### src/rtl/uart_pkg.sv
// Shared UART definitions: FSM state encoding and legal frame-format ranges.
// Used by uart_tx, uart_rx and the baud-tick generator.
package uart_pkg;

  typedef enum logic [2:0] {
    IDLE   = 3'd0,
    SYNC   = 3'd1,
    START  = 3'd2,
    DATA   = 3'd3,
    PARITY = 3'd4,
    STOP   = 3'd5
  } uart_state_e;

  localparam int DATA_BITS_MIN = 5;
  localparam int DATA_BITS_MAX = 8;
  localparam int STOP_BITS_MIN = 1;
  localparam int STOP_BITS_MAX = 2;

  // Bit counter must span the longer of the data and stop phases.
  localparam int BIT_CNT_W = $clog2(DATA_BITS_MAX);

  localparam int BAUD_W = 16;

endpackage

### src/rtl/uart_tx.sv
// UART serialiser: one byte per valid/ready handshake, sent LSB-first as
// start, data, optional parity and 1-2 stop bits, one bit per Tick interval.
module uart_tx
  import uart_pkg::*;
#(
  parameter int DATA_BITS  = 8,
  parameter int PARITY_EN  = 0,
  parameter int PARITY_ODD = 0,
  parameter int STOP_BITS  = 1
)
(
  input  logic                 Clk,
  input  logic                 Rst_n,
  input  logic                 Tick,
  input  logic [DATA_BITS-1:0] Tx_Data,
  input  logic                 Tx_Valid,
  output logic                 Tx_Ready,
  output logic                 Tx,
  output logic                 Busy,
  output logic                 Tx_Done
);

  localparam logic [BIT_CNT_W-1:0] LAST_DATA = BIT_CNT_W'(DATA_BITS - 1);
  localparam logic [BIT_CNT_W-1:0] LAST_STOP = BIT_CNT_W'(STOP_BITS - 1);
  localparam logic [BIT_CNT_W-1:0] CNT_ONE   = BIT_CNT_W'(1);
  localparam logic                 ODD_BIT   = (PARITY_ODD != 0);
  localparam uart_state_e          AFTER_DATA = (PARITY_EN != 0) ? PARITY : STOP;

  uart_state_e            r_state, w_state_next;
  logic [DATA_BITS-1:0]   r_shift, w_shift_next;
  logic [BIT_CNT_W-1:0]   r_cnt,   w_cnt_next;
  logic                   r_parity, w_parity_next;
  logic                   r_tx,     w_tx_next;
  logic                   w_done;

  always_ff @(posedge Clk or negedge Rst_n) begin
    if (!Rst_n) begin
      r_state  <= IDLE;
      r_shift  <= '0;
      r_cnt    <= '0;
      r_parity <= 1'b0;
      r_tx     <= 1'b1;
    end else begin
      r_state  <= w_state_next;
      r_shift  <= w_shift_next;
      r_cnt    <= w_cnt_next;
      r_parity <= w_parity_next;
      r_tx     <= w_tx_next;
    end
  end

  always_comb begin
    w_state_next  = r_state;
    w_shift_next  = r_shift;
    w_cnt_next    = r_cnt;
    w_parity_next = r_parity;
    w_done        = 1'b0;

    unique case (r_state)
      // A Tick coinciding with the handshake is deliberately ignored here.
      IDLE: begin
        if (Tx_Valid) begin
          w_shift_next  = Tx_Data;
          w_parity_next = (^Tx_Data) ^ ODD_BIT;
          w_cnt_next    = '0;
          w_state_next  = SYNC;
        end
      end
      SYNC: begin
        if (Tick) w_state_next = START;
      end
      START: begin
        if (Tick) begin
          w_cnt_next   = '0;
          w_state_next = DATA;
        end
      end
      DATA: begin
        if (Tick) begin
          w_shift_next = r_shift >> 1;
          if (r_cnt == LAST_DATA) begin
            w_cnt_next   = '0;
            w_state_next = AFTER_DATA;
          end else begin
            w_cnt_next = r_cnt + CNT_ONE;
          end
        end
      end
      PARITY: begin
        if (Tick) begin
          w_cnt_next   = '0;
          w_state_next = STOP;
        end
      end
      STOP: begin
        if (Tick) begin
          if (r_cnt == LAST_STOP) begin
            w_cnt_next   = '0;
            w_done       = 1'b1;
            w_state_next = IDLE;
          end else begin
            w_cnt_next = r_cnt + CNT_ONE;
          end
        end
      end
      default: w_state_next = IDLE;
    endcase
  end

  // Line level is derived from the next state so every bit registers on the
  // same edge as its state change, keeping all bit widths identical.
  always_comb begin
    w_tx_next = 1'b1;
    unique case (w_state_next)
      START:   w_tx_next = 1'b0;
      DATA:    w_tx_next = w_shift_next[0];
      PARITY:  w_tx_next = w_parity_next;
      default: w_tx_next = 1'b1;
    endcase
  end

  assign Tx       = r_tx;
  assign Tx_Ready = (r_state == IDLE);
  assign Busy     = ~Tx_Ready;
  assign Tx_Done  = w_done;

endmodule

### config.mk
export PLATFORM = asap7
export DESIGN_NAME = uart_tx
export DESIGN_NICKNAME = d
export VERILOG_FILES = /design/src/rtl/uart_pkg.sv /design/src/rtl/uart_tx.sv
export SDC_FILE = /design/constraint.sdc
export NUM_CORES = 1
export LEC_CHECK = 0
export BUFFER_PORTS_ARGS = -buffer_cell BUFx2_ASAP7_75t_R
export CAP_MARGIN = 30
export CORE_ASPECT_RATIO = 1.75
export CORE_MARGIN = 1
export CORE_UTILIZATION = 35
export CORNER = BC
export CTS_CLUSTER_DIAMETER = 50
export CTS_CLUSTER_SIZE = 24
export DETAILED_ROUTE_END_ITERATION = 10
export SLEW_MARGIN = 20
export SYNTH_ARGS = -nofsm -noshare
export SYNTH_HDL_FRONTEND = slang
export SYNTH_SLANG_ARGS = --single-unit
### constraint.sdc
# times in ps, capacitances in fF
create_clock -name Clk -period 320 [get_ports Clk]
set_clock_uncertainty 10 [all_clocks]
set_input_delay 16 -clock Clk [delete_from_list [all_inputs] [get_ports Clk]]
set_output_delay 16 -clock Clk [all_outputs]
set_load 2 [all_outputs]
Word-level counts from Yosys, hierarchy flattened
Cells that the tools add are included.

Flip-flop bits (word level): 16. Input bits: 12. Output and inout port bits: 4. Logic and storage cells: 54.

Multiplexer cells: 25. Add/subtract/negate cells: 1. Reductions and logical operators: 8. Bitwise logic cells: 1. Equal/unequal tests: 13.

Operators with widths (number): 2-to-1 mux 3 bit (14); case mux 3 bit (6 select lines) (1); 2-to-1 mux 8 bit (2); case mux 8 bit (2 select lines) (1); == test 3 x 2 -> 1 bit (second input constant) (4); == test 3 bit (second input constant) (4); case mux 3 bit (4 select lines) (1); XOR reduction 8 bit (1); logical NOT 3 bit (2); != test 2 bit (second input constant) (3); 2-to-1 mux 1 bit (5); AND reduction 5 bit (1); nonzero test 4 bit (1); adder 3 x 1 -> 3 bit (second input constant) (1); == test 3 x 1 -> 1 bit (second input constant) (1); case mux 1 bit (3 select lines) (1); AND reduction 3 bit (1); != test 2 x 1 -> 1 bit (second input constant) (1); nonzero test 2 bit (1); OR reduction 2 bit (1); NOT 1 bit (1).

Longest topological paths before layout
Gate-level depths: netlist (run 1).

Word-level depth: 6. Gate-level depth with buffers: 7. Mapped depth without buffers: 5.

Worst setup path after synthesis (run 1)
Ideal clock, no wire load.

Path type: register to register. Start point: register r_state[0]. End point: register r_shift[1]. Data required time: 304.3 ps. Path slack: 133.6 ps. Path buffers: 1. Library setup time: 5.7 ps. Arrival: 170.7 ps. Period minus slack after synthesis: 186.4 ps. Stages on the path, launching flop included: 7. Cells stage by stage: DFFASRHQNx1 INVx2 AND4x2 OR2x2 BUFx6f NOR2x1 AO221x2.

Longest elaborated chain between the ends: 3. Elaborated cells on any way between the ends: 7. Classes of those cells: 3 x eq/ne; 1 x mux; 3 x reduce/logical.

RTL lines: start: declaration (line uart_tx.sv:29) `uart_state_e r_state, w_state_next;`; start signal: assignment (line uart_tx.sv:44) `r_state <= w_state_next;`; == test 3 x 2 -> 1 bit or logical NOT 3 bit (tied branches) (line uart_tx.sv:59) `unique case (r_state)`; != test 2 bit (no line) or nonzero test 2 bit (tied branches); AND reduction 3 bit (no line); end signal: assignment (line uart_tx.sv:45) `r_shift <= w_shift_next;`; end: declaration (line uart_tx.sv:30) `logic [DATA_BITS-1:0] r_shift, w_shift_next;`.

Several ways; a longest one is shown, not always the timed one. A chain may end at the register's enable or synchronous reset.

Worst setup path after layout (run 1)
Start point: register r_state[1]. End point: register r_cnt[1].

Longest elaborated chain between the ends: 4. Elaborated cells on any way between the ends: 13. Classes of those cells: 8 x eq/ne; 1 x mux; 4 x reduce/logical.

RTL lines: == test 3 bit or == test 3 x 2 -> 1 bit (tied branches) (line uart_tx.sv:59); OR reduction 2 bit (no line); != test 2 x 1 -> 1 bit (no line) or nonzero test 4 bit (tied branches); AND reduction 5 bit (no line); end signal: assignment (line uart_tx.sv:46) `r_cnt <= w_cnt_next;`; end: declaration (line uart_tx.sv:31) `logic [BIT_CNT_W-1:0] r_cnt, w_cnt_next;`.

Several ways; a longest one is shown, not always the timed one.

==> results of run 1 <==
==> sequential cells by signal (all words and copies together) (netlist names) <==
| signal | cells |
|---|---|
| r_parity | 1 |
| r_shift | 8 |
| r_cnt | 3 |
| Tx | 1 |
| r_state | 3 |
==> metrics by stage <==
step / cell area [sq um] / setup WS (ps)
global placement: 17.6 / 107
detailed placement: 17.6 / 103
CTS: 18.8 / 100
finish: 18.8 / 98.9
floorplan: 15.3 / 134
global route: 18.8 / 93.3
==> power by group <==
part	internal, mW	switching, mW
logic	0.0857	0.0803
registers	0.106	0.0384
clock network	0.0267	0.0247
total	0.219	0.144
==> logic make-up after synthesis <==
group / Yosys count / synth area share (%)
buffers and inverters: 24 / 10.2
AOI/OAI and AO/OA: 25 / 21.4
other: 1 / 0.299
xor gates and xnor gates: 8 / 8.76
and+or+nand+nor: 29 / 17.9
DFF: 16 / 41.4
==> layer usage <==
metal	routed length [microns]	up-vias	global-route usage, %
M7	0	-	0
M6	0	0	0
M5	6	0	1.82
M4	21	6	1.68
M3	141	53	10.7
M2	87	551	9.04
M1	-	404	-
==> layout make-up <==
cell class	instances	area [sq um]	share of cell area (%)
sequential	16	6.07	32.3
clock buffer	4	0.394	2.10
multi-input combinational	62	7.04	37.5
inverter	18	0.860	4.58
tap	62	1.81	9.63
tie	16	0.700	3.73
timing repair buffer	26	1.90	10.1
==> layout by cell type (no fill, tap or decap) <==
cell type,instances
AND2x2,3
AND3x1,8
AND4x2,2
AO21x1,5
AO21x2,1
AO221x1,1
AO221x2,6
AOI21x1,2
AOI22x1,1
BUFx2,29
BUFx8,1
DFFASRHQNx1,16
INVx1,16
INVx2,1
INVx5,1
NAND2x1,2
NOR2x1,12
OA211x2,1
OA21x2,2
OAI21x1,3
OAI22x1,3
OR2x2,1
OR5x1,1
TIEHIx1,16
XNOR2x2,7
XOR2x2,1
==> final timing paths <==
check                      slack [ps]  cells after the start              endpoint                  from
max                                99                      5  r_cnt[1]$_DFFE_PN0P_  r_state[1]$_DFF_PN0_
min                                 1                      4  r_shift[0]$_DFF_PN0_            Tx_Data[0]
max reg2reg                        99                      5  r_cnt[1]$_DFFE_PN0P_  r_state[1]$_DFF_PN0_
min reg2reg                        37                      1  r_cnt[2]$_DFFE_PN0P_  r_cnt[2]$_DFFE_PN0P_
max in group asynchronous         260                      4          Tx$_DFF_PN1_                 Rst_n
min in group asynchronous          11                      4  r_state[0]$_DFF_PN0_                 Rst_n
==> critical path, cell delays in order (launching register included) <==
cell	delay, ps
DFFASRHQNx1	74
AND4x2	52
AO21x2	26
AND3x1	22
AOI21x1	9
OAI22x1	13
==> results by group, run 1 <==
Floorplanning
  • Die Width: ~7 microns
  • Die ar.: 72.7 sq um
  • Core Footprint: between 40 and 50 sq um
  • I/O pin count: 16
  • Die height: 10.6 microns
  • FP Rows: 31
  • Initial Util: a little over a third

Job
  • Max_cap viols: 0

Final layout
  • Finished Core Util: 46.1%
  • Diodes inserted: 0
  • Final #Nets: between 150 and 200
  • Share of cells above drive strength 1: approximately two fifths
  • Post-Layout Cell Count: slightly above 200
  • Synthesis-to-finish area growth: 28.2%
  • # fillers: 217

Detailed routing
  • DRT Wirelength: between 200 and 300 microns
  • Average wire per cell in the routed design: about 1.3 microns
  • Antenna viol nets, final: 0
  • Residual DRC count: 0
  • Drt pass-1 iters: 4
  • Via count: 1014
  • Initial DRC count: 28
  • Vias per cell: 4.97

STA
  • Slew @ Worst Pin: 74.7 ps
  • Min Tclk post-route: around 220 ps
  • Final period utilization: 69.1%
  • Hold Violations, Final: 0
  • Finish-stage setup viols: 0
  • Peak Freq: 4.52 GHz
  • Slew Limit Fails: 0
  • Fin Hold WS: 1.29 ps
  • RSZ-0062 raised after global routing: no
  • Slew headroom: between 70% and 80%
  • TNS Setup: 0 ps

Placement
  • Inst Count DP: 189
  • Routability cong.: 0.489
  • Hpwl dp: 201 microns
  • Port bufs: 15

Synth
  • Mean Syn Cell Area: between 0.1 and 0.15 sq um
  • Synth top area share: 41.4%
  • Ys flop type: DFFASRHQNx1
  • Yosys Warn Count: 1
  • Area leader, netlist: DFFASRHQNx1
  • Synthesized area: 14.6 sq um
  • Cell variety after synth: 27
  • Top cells by area, synth: DFFASRHQNx1 (41%), XNOR2x2 (7.7%), NOR2x1 (7.2%)
  • Cells after synthesis: between 100 and 150
  • Async SR Flop Fraction: 100%
  • Sequential-to-total area share from yosys stat: 41.4%
  • Post-synth top cells: DFFASRHQNx1 (16), INVx1 (16), NOR2x1 (12)
  • Seq cells post-synth: 16

Outcome
  • Status: completed

Clocking
  • CTS tree: built
  • Clock Sinks: 16
  • Hold buffers post-CTS: 11
  • Clock buffer depth: 2
  • Worst-path clk slew: between 20 and 25 ps
  • Skew-Pair Late Insertion Delay: 32 ps
  • CTS H-Tree Depth: 1
  • Num CTS Buffers: 3
  • Postcts setup bufs: 0
  • CTS root buf: BUFx2
  • Post-CTS Resized: 0

Critical path
  • Crit path kind: flip-flop to flip-flop
  • Startpoint Class: flip-flop
  • Critical Path RT: 329 ps
  • Data arrival time of the critical path: 231 ps
  • Worst Setup End Kind: flip-flop
  • CP max FO: 12

Power and ir drop
  • Max IR drop VDD: 0.00416 V
  • PwrDens: 19300 nW/um^2
  • Total power: roughly 0.36 mW
  • Leak: 8.70 nW

Min path
  • Min-Delay Path Class: input port to flip-flop

GRT
  • Vias in the first global route: 1023
  • Largest net degree at the start of global routing: 17
  • GRT Util Overall: 4.81%
  • Grt ovf: 0
  • First-pass GRT wire length: approximately 450 microns
(Power assumes the default switching activity.)
==> run 2, diff against run 1 <==
--- a/config.mk
+++ b/config.mk
@@ -5,6 +5,7 @@
 export SDC_FILE = /design/constraint.sdc
 export NUM_CORES = 1
 export LEC_CHECK = 0
+export ABC_AREA = 1
 export BUFFER_PORTS_ARGS = -buffer_cell BUFx2_ASAP7_75t_R
 export CAP_MARGIN = 30
 export CORE_ASPECT_RATIO = 1.75
==> constraint.sdc (replaced) <==
# times in ps, capacitances in fF
create_clock -name Clk -period 190 [get_ports Clk]
set_clock_uncertainty 10 [all_clocks]
set_input_delay 9.5 -clock Clk [delete_from_list [all_inputs] [get_ports Clk]]
set_output_delay 9.5 -clock Clk [all_outputs]
set_load 2 [all_outputs]
==> run 2 against run 1 <==
Net effect: critical path depth is the same; flip-flop and latch count unchanged; non-clock buffer count grew 15; highest routed layer unchanged; routed wire length up 16%; count of clock-buffer cells in the layout did not move; clock power grew 68%; global-route usage grew 0.22 points; synthesized cell count is 15% higher; register-to-register slack lost 87 ps; sequential power grew 48%.
==> results by group, run 2 <==
STA
  • Slew @ Worst Pin: 52.0 ps (-22.8 ps)
  • Peak Freq: 5.55 GHz
  • Finish-stage setup viols: 0 (unchanged)
  • RSZ-0062 raised after global routing: no
  • Slew headroom: 83.8% (+7.1 points)
  • TNS Setup: 0 ps (unchanged)
  • Slew Limit Fails: 0 (unchanged)
  • Hold Violations, Final: 0 (unchanged)
  • Min Tclk post-route: 180 ps
  • Final period utilization: 94.8%

Detailed routing
  • Initial DRC count: 24 (-14%)
  • Average wire per cell in the routed design: 1.23 microns (-2.1%)
  • M3 wire length: 174 microns (+23%)
  • Routed length on M2: 91 microns (+4.6%)
  • Residual DRC count: 0 (unchanged)
  • Via count: 1149 (+13%)
  • Vias per cell: 4.77 (-4.1%)
  • DRT Wirelength: 296 microns (+16%)
  • WL M4: 20 microns (-4.8%)
  • Drt pass-1 iters: 4 (unchanged)
  • Antenna viol nets, final: 0 (unchanged)

Synth
  • Synthesized area: 16.4 sq um (+12%)
  • Top-count cell post-synth: INVx1
  • Sequential-to-total area share from yosys stat: 37.0% (-4.5 points)
  • Mean Syn Cell Area: 0.139 sq um (-2.2%)
  • Seq cells post-synth: 16 (unchanged)
  • Yosys Warn Count: 1 (unchanged)
  • Post-synth top cells: INVx1 (21), DFFASRHQNx1 (16), NOR2x1 (16)
  • Synth top area share: 37.0% (-4.5 points)
  • Async SR Flop Fraction: 100% (unchanged)
  • Ys flop type: DFFASRHQNx1
  • Area leader, netlist: DFFASRHQNx1
  • Cells after synthesis: 118 (+15%)
  • Cell variety after synth: 22 (-19%)
  • Top cells by area, synth: DFFASRHQNx1 (37%), NOR2x1 (8.5%), XOR2x2 (6.8%)

Critical path
  • R2r endpoint: r_cnt[0]$_DFFE_PN0P_
  • R2R setup slack: 12 ps (-87 ps)
  • Worst Setup End Kind: primary output
  • Data arrival time of the critical path: 161 ps (-70 ps)
  • R2r worst-path depth: 7 (+2)
  • Startpoint Class: flip-flop
  • FF-to-FF Start: r_state[1]$_DFF_PN0_
  • Crit path kind: flip-flop to primary output
  • CP max FO: 4 (-8)
  • Critical Path RT: 171 ps (-159 ps)

Final layout
  • Share of cells above drive strength 1: 41.1% (+1.7 points)
  • Largest registers: r_shift x8, r_cnt x3, r_state x3
  • Most common cell after layout, fill and taps aside: BUFx2
  • Finished Core Util: 48.5% (+2.4 points)
  • Diodes inserted: 0 (unchanged)
  • Final #Nets: 188 (+21%)
  • Reg with most FFs: r_shift
  • Most frequent cells in the layout: BUFx2 (39), INVx1 (21), DFFASRHQNx1 (16), TIEHIx1 (16), NOR2x1 (16)
  • Cell area after layout: 22.2 sq um (+18%)
  • Max reg flops: 8 (unchanged)
  • Post-Layout Cell Count: 241 (+18%)
  • Synthesis-to-finish area growth: 35.2%

Power and ir drop
  • Internal power: 0.385 mW (+76%)
  • Clk pwr share: 12.7% (-1.5 points)
  • Sw Share: 43.3% (+3.7 points)
  • PwrDens: 30600 nW/um^2 (+59%)
  • Seq pwr share: 31.7% (-8.3 points)
  • Max IR drop VDD: 0.00737 V (+77%)
  • Combinational group share of total power: 55.6% (+9.8 points)
  • Switching power: 0.294 mW (+110%)
  • Leak: 11.0 nW (+26%)
  • Total power: 0.679 mW (+87%)

GRT
  • First-pass GRT wire length: 508 microns (+13%)
  • Vias in the first global route: 1206 (+18%)
  • Largest net degree at the start of global routing: 17 (unchanged)
  • GRT Util Overall: 5.03% (+0.22 points)
  • Grt ovf: 0 (unchanged)

Floorplanning
  • Initial Util: 35.9% (-0.10 points)
  • Core Footprint: 45.7 sq um (+12%)
  • I/O pin count: 16 (unchanged)
  • Die height: 11.1 microns (+4.7%)
  • Die Width: 7.17 microns (+4.2%)
  • Die ar.: 79.3 sq um (+9.1%)
  • FP Rows: 33 (+6.5%)

Clocking
  • Clock Sinks: 16 (unchanged)
  • CTS H-Tree Depth: 1 (unchanged)
  • Num CTS Buffers: 3 (unchanged)
  • Skew-Pair Late Insertion Delay: 32 ps (about the same)
  • Worst-path clk slew: 22 ps (about the same)
  • CTS root buf: BUFx2
  • Clock buffer depth: 2 (unchanged)
  • CTS tree: built
  • Postcts setup bufs: 0 (unchanged)

Placement
  • Port bufs: 15 (unchanged)
  • Routability cong.: 0.523 (+6.9%)
  • Placed cell areas: 20.2 sq um (+15%)
  • Hpwl dp: 248 microns (+23%)
  • Inst Count DP: 216 (+14%)

Job
  • Max_cap viols: 0 (unchanged)

Min path
  • Min-Delay Path Class: input port to async pin

Outcome
  • Status: completed
[run 2: worst max path at each step]
| stage | cells past startpoint | to | slack (ps) | start |
|---|---|---|---|---|
| finish | 5 | Tx_Done | 10 | r_state[2]$_DFF_PN0_ |
| global route | 5 | Tx_Done | 4 | r_state[2]$_DFF_PN0_ |
| CTS | 5 | Tx_Done | 3 | r_state[2]$_DFF_PN0_ |
| detailed placement | 6 | r_shift[3]$_DFFE_PN0P_ | 16 | r_state[0]$_DFF_PN0_ |
| global placement | 7 | r_cnt[0]$_DFFE_PN0P_ | 17 | r_state[1]$_DFF_PN0_ |
| floorplan | 7 | Tx$_DFF_PN1_ | 4 | r_state[2]$_DFF_PN0_ |
[run 2: final cells by class]
cell class	count	area, sq um
fill	252	23.5
sequential	16	6.07
multi-input combinational	73	8.81
timing repair buffer	41	3.12
tie	16	0.700
clock buffer	4	0.394
inverter	25	1.17
tap	66	1.92
[run 2: logic make-up after synthesis]
kind of cell	share of synthesized area, %
flops	37.0
simple gates	29.4
buf+inv	9.42
other cells	0.267
xor+xnor	6.84
compound gates	17.1
[run 2: critical path: stages, from the launching register on]
cell and delay [ps]:
DFFASRHQNx1 52, INVx3 16, NAND2x2 11, NOR2x1 13, AND3x1 19, BUFx2 15
[run 2: timing repair]
item                                    CTS  global route
gates resized for setup                   0             1
endpoints found under the setup margin    0             1
hold endpoints to repair                 26             0
hold buffers                             21             0
[run 2: metrics by stage]
step | worst slack (ps) | hold WS [ps]
final | 9.87 | 4.03
after global routing | 3.59 | 4.78
after global placement | 16.9 | 7.08
after detailed placement | 15.9 | 6.90
after CTS | 2.98 | 4.47
after floorplan | 4.14 | -26.3
[run 2: power groups by stage]
stage          clock network, mW  registers (mW)  logic [mW]
2_1_floorplan                  0           0.214       0.321
3_3_place_gp                   0           0.218       0.361
3_5_place_dp                   0           0.218       0.365
4_1_cts                   0.0888           0.215       0.379
5_1_grt                   0.0910           0.218       0.396
6_report                  0.0866           0.215       0.378
[run 2: metal layers]
metal,track usage [%],share of wire (%),vias up
M3,12.2,59,49
M5,1.66,3.0,0
M7,0,0,-
M6,0,0,0
M2,8.27,31,622
M4,1.82,6.8,11
M1,-,-,467
==> run 3, diff against run 2 <==
--- a/config.mk
+++ b/config.mk
@@ -15,6 +15,8 @@
 export CTS_CLUSTER_DIAMETER = 50
 export CTS_CLUSTER_SIZE = 24
 export DETAILED_ROUTE_END_ITERATION = 10
+export MAX_ROUTING_LAYER = M5
+export PLACE_DENSITY = 0.61
 export SLEW_MARGIN = 20
 export SYNTH_ARGS = -nofsm -noshare
 export SYNTH_HDL_FRONTEND = slang
==> run 3 against run 2 <==
Net effect: via count shrank 0.78%; die area is the same; count of clock-buffer cells in the layout is the same; total power is essentially flat; routed wire length grew 2.0%; non-clock buffer count is the same; largest cell class unchanged.
==> results by group, run 3 (synthesized netlist as in run 2, its figures left out) <==
Clocking
  • CTS root buf: BUFx2
  • Clock Sinks: 16 (unchanged)
  • Clock buffer depth: 2 (unchanged)
  • CTS tree: built
  • Skew-Pair Late Insertion Delay: 32 ps (about the same)
  • Num CTS Buffers: 3 (unchanged)
  • Worst-path clk slew: 21 ps (about the same)
  • Postcts setup bufs: 0 (unchanged)
  • CTS H-Tree Depth: 1 (unchanged)

Critical path
  • Worst setup startpoint: r_state[2]$_DFF_PN0_
  • FF-to-FF Start: r_state[0]$_DFF_PN0_
  • CP top delay family: flip-flops
  • Critical Path RT: 171 ps (about the same)
  • Slowest stage delay, CP: 51 ps (about the same)
  • Data arrival time of the critical path: 160 ps (about the same)
  • Worst Setup End Kind: primary output
  • Bufs and invs on worst path: 2 (unchanged)
  • CP max FO: 4 (unchanged)
  • Critical path depth in cells: 5 (unchanged)
  • CP cell instances: INVx3, NAND2x2, NOR2x1, AND3x1, BUFx2
  • Crit path kind: flip-flop to primary output
  • Startpoint Class: flip-flop
  • R2r worst-path depth: 6 (-1)
  • CP max-delay cell: DFFASRHQNx1

Placement
  • Routability cong.: 0.570 (+9.1%)
  • Port bufs: 15 (unchanged)
  • Dpl ws: 15.0 ps (-0.935 ps)
  • Placed cell areas: 20.2 sq um (unchanged)
  • Hpwl dp: 243 microns (-1.7%)
  • Inst Count DP: 216 (unchanged)

Final layout
  • Reg with most FFs: r_shift
  • Post-Layout Cell Count: 241 (unchanged)
  • Most frequent cells in the layout: BUFx2 (39), INVx1 (21), DFFASRHQNx1 (16), TIEHIx1 (16), NOR2x1 (16)
  • Synthesis-to-finish area growth: 35.2% (unchanged)
  • Cell area after layout: 22.2 sq um (unchanged)
  • Max reg flops: 8 (unchanged)
  • Most common cell after layout, fill and taps aside: BUFx2
  • Diodes inserted: 0 (unchanged)
  • Final #Nets: 188 (unchanged)
  • Largest registers: r_shift x8, r_cnt x3, r_state x3
  • # fillers: 234 (-7.1%)
  • Share of cells above drive strength 1: 41.1% (unchanged)

Power and ir drop
  • Leak: 11.0 nW (unchanged)
  • Seq pwr share: 31.6% (about the same)
  • Sw Share: 43.3% (about the same)
  • PwrDens: 30600 nW/um^2 (about the same)
  • Switching power: 0.294 mW (about the same)
  • Internal power: 0.385 mW (about the same)
  • Combinational group share of total power: 55.5% (about the same)
  • Clk pwr share: 12.8% (about the same)
  • Max IR drop VDD: 0.00854 V (+16%)

STA
  • Finish-stage setup viols: 0 (unchanged)
  • RSZ-0062 raised after global routing: no
  • Slew Limit Fails: 0 (unchanged)
  • Slew @ Worst Pin: 52.9 ps (+0.895 ps)
  • Peak Freq: 5.57 GHz (+0.41%)
  • Slew headroom: 83.5% (-0.28 points)
  • Min Tclk post-route: 179 ps (-0.735 ps)
  • TNS Setup: 0 ps (unchanged)
  • Final period utilization: 94.4% (-0.39 points)
  • Slack of the critical path: 10.6 ps (+0.735 ps)
  • Hold Violations, Final: 0 (unchanged)

Detailed routing
  • Routed length on M2: 93 microns (+2.2%)
  • Vias per cell: 4.73 (-0.78%)
  • WL M4: 14 microns (-30%)
  • Via count: 1140 (-0.78%)
  • Average wire per cell in the routed design: 1.25 microns (+2.0%)
  • M3 wire length: 184 microns (+5.7%)
  • Initial DRC count: 23 (-4.2%)
  • Antenna viol nets, final: 0 (unchanged)
  • DRT Wirelength: 302 microns (+2.0%)
  • Drt pass-1 iters: 3 (-1)
  • Residual DRC count: 0 (unchanged)

Floorplanning
  • Die Width: 7.17 microns (unchanged)
  • FP Rows: 33 (unchanged)
  • Die height: 11.1 microns (unchanged)
  • Core Footprint: 45.7 sq um (unchanged)
  • I/O pin count: 16 (unchanged)
  • Initial Util: 35.9% (unchanged)
  • Die ar.: 79.3 sq um (unchanged)

GRT
  • First-pass GRT wire length: 506 microns (-0.39%)
  • Largest net degree at the start of global routing: 17 (unchanged)
  • GRT Util Overall: 6.66% (+1.6 points)
  • Grt ovf: 0 (unchanged)
  • Vias in the first global route: 1181 (-2.1%)

Outcome
  • Status: completed

Min path
  • Min-Delay Path Class: input port to async pin

Job
  • Max_cap viols: 0 (unchanged)
## run 3: cell counts in the layout (fill, tap and decap cells not counted)
Identical to the previous run, type by type.
## run 3: power groups by stage
stage,Clock (mW),Sequential (mW),Combinational [mW]
final,0.0871,0.215,0.377
after floorplan,0,0.214,0.321
after detailed placement,0,0.218,0.365
after global placement,0,0.218,0.361
after global routing,0.0919,0.218,0.395
after CTS,0.0880,0.215,0.378
## run 3: area by class of cell
class | count | area [sq um] | area share, %
flip-flops and latches | 16 | 6.07 | 27.4
multi-input cells | 73 | 8.81 | 39.7
repair buffers | 41 | 3.12 | 14.1
well taps | 66 | 1.92 | 8.68
tie cells | 16 | 0.700 | 3.16
inverters | 25 | 1.17 | 5.26
clock buffers | 4 | 0.394 | 1.78
## run 3: path summary, 6_finish.rpt
path | end | slack, ps
max | Tx_Done | 11
min reg2reg | r_parity$_DFF_PN0_ | 42
min | r_parity$_DFF_PN0_ | 5
max reg2reg | r_shift[6]$_DFFE_PN0P_ | 11
min in group Clk | r_shift[6]$_DFFE_PN0P_ | 6
max in group asynchronous | Tx$_DFF_PN1_ | 135
## run 3: tightest hold or removal path: stages
cell   delay, ps
BUFx2         10
BUFx2         11
BUFx2         12
BUFx2         29
## run 3: stage by stage
| step | util, % | power [mW] | hold slack (ps) |
|---|---|---|---|
| 2_1_floorplan | - | 0.535 | -26.3 |
| 3_3_place_gp | 44.2 | 0.579 | 7.08 |
| 3_5_place_dp | 44.2 | 0.583 | 7.14 |
| 4_1_cts | 48.4 | 0.681 | 4.98 |
| 5_1_grt | 48.5 | 0.705 | 4.36 |
| 6_report | 48.5 | 0.679 | 4.78 |
## run 3: timing repair
action,4_1_cts,5_1_grt
gates resized for setup,0,1
hold buffers,21,0
hold endpoints to repair,26,0
endpoints found under the setup margin,0,1
## run 3: layer usage
metal	vias up	part of all wire [%]	GRT usage, %
M1	466	-	-
M2	622	31	8.59
M3	40	61	12.6
M4	12	4.6	1.28
M5	0	3.3	1.92
M6	0	0	-
M7	-	0	-
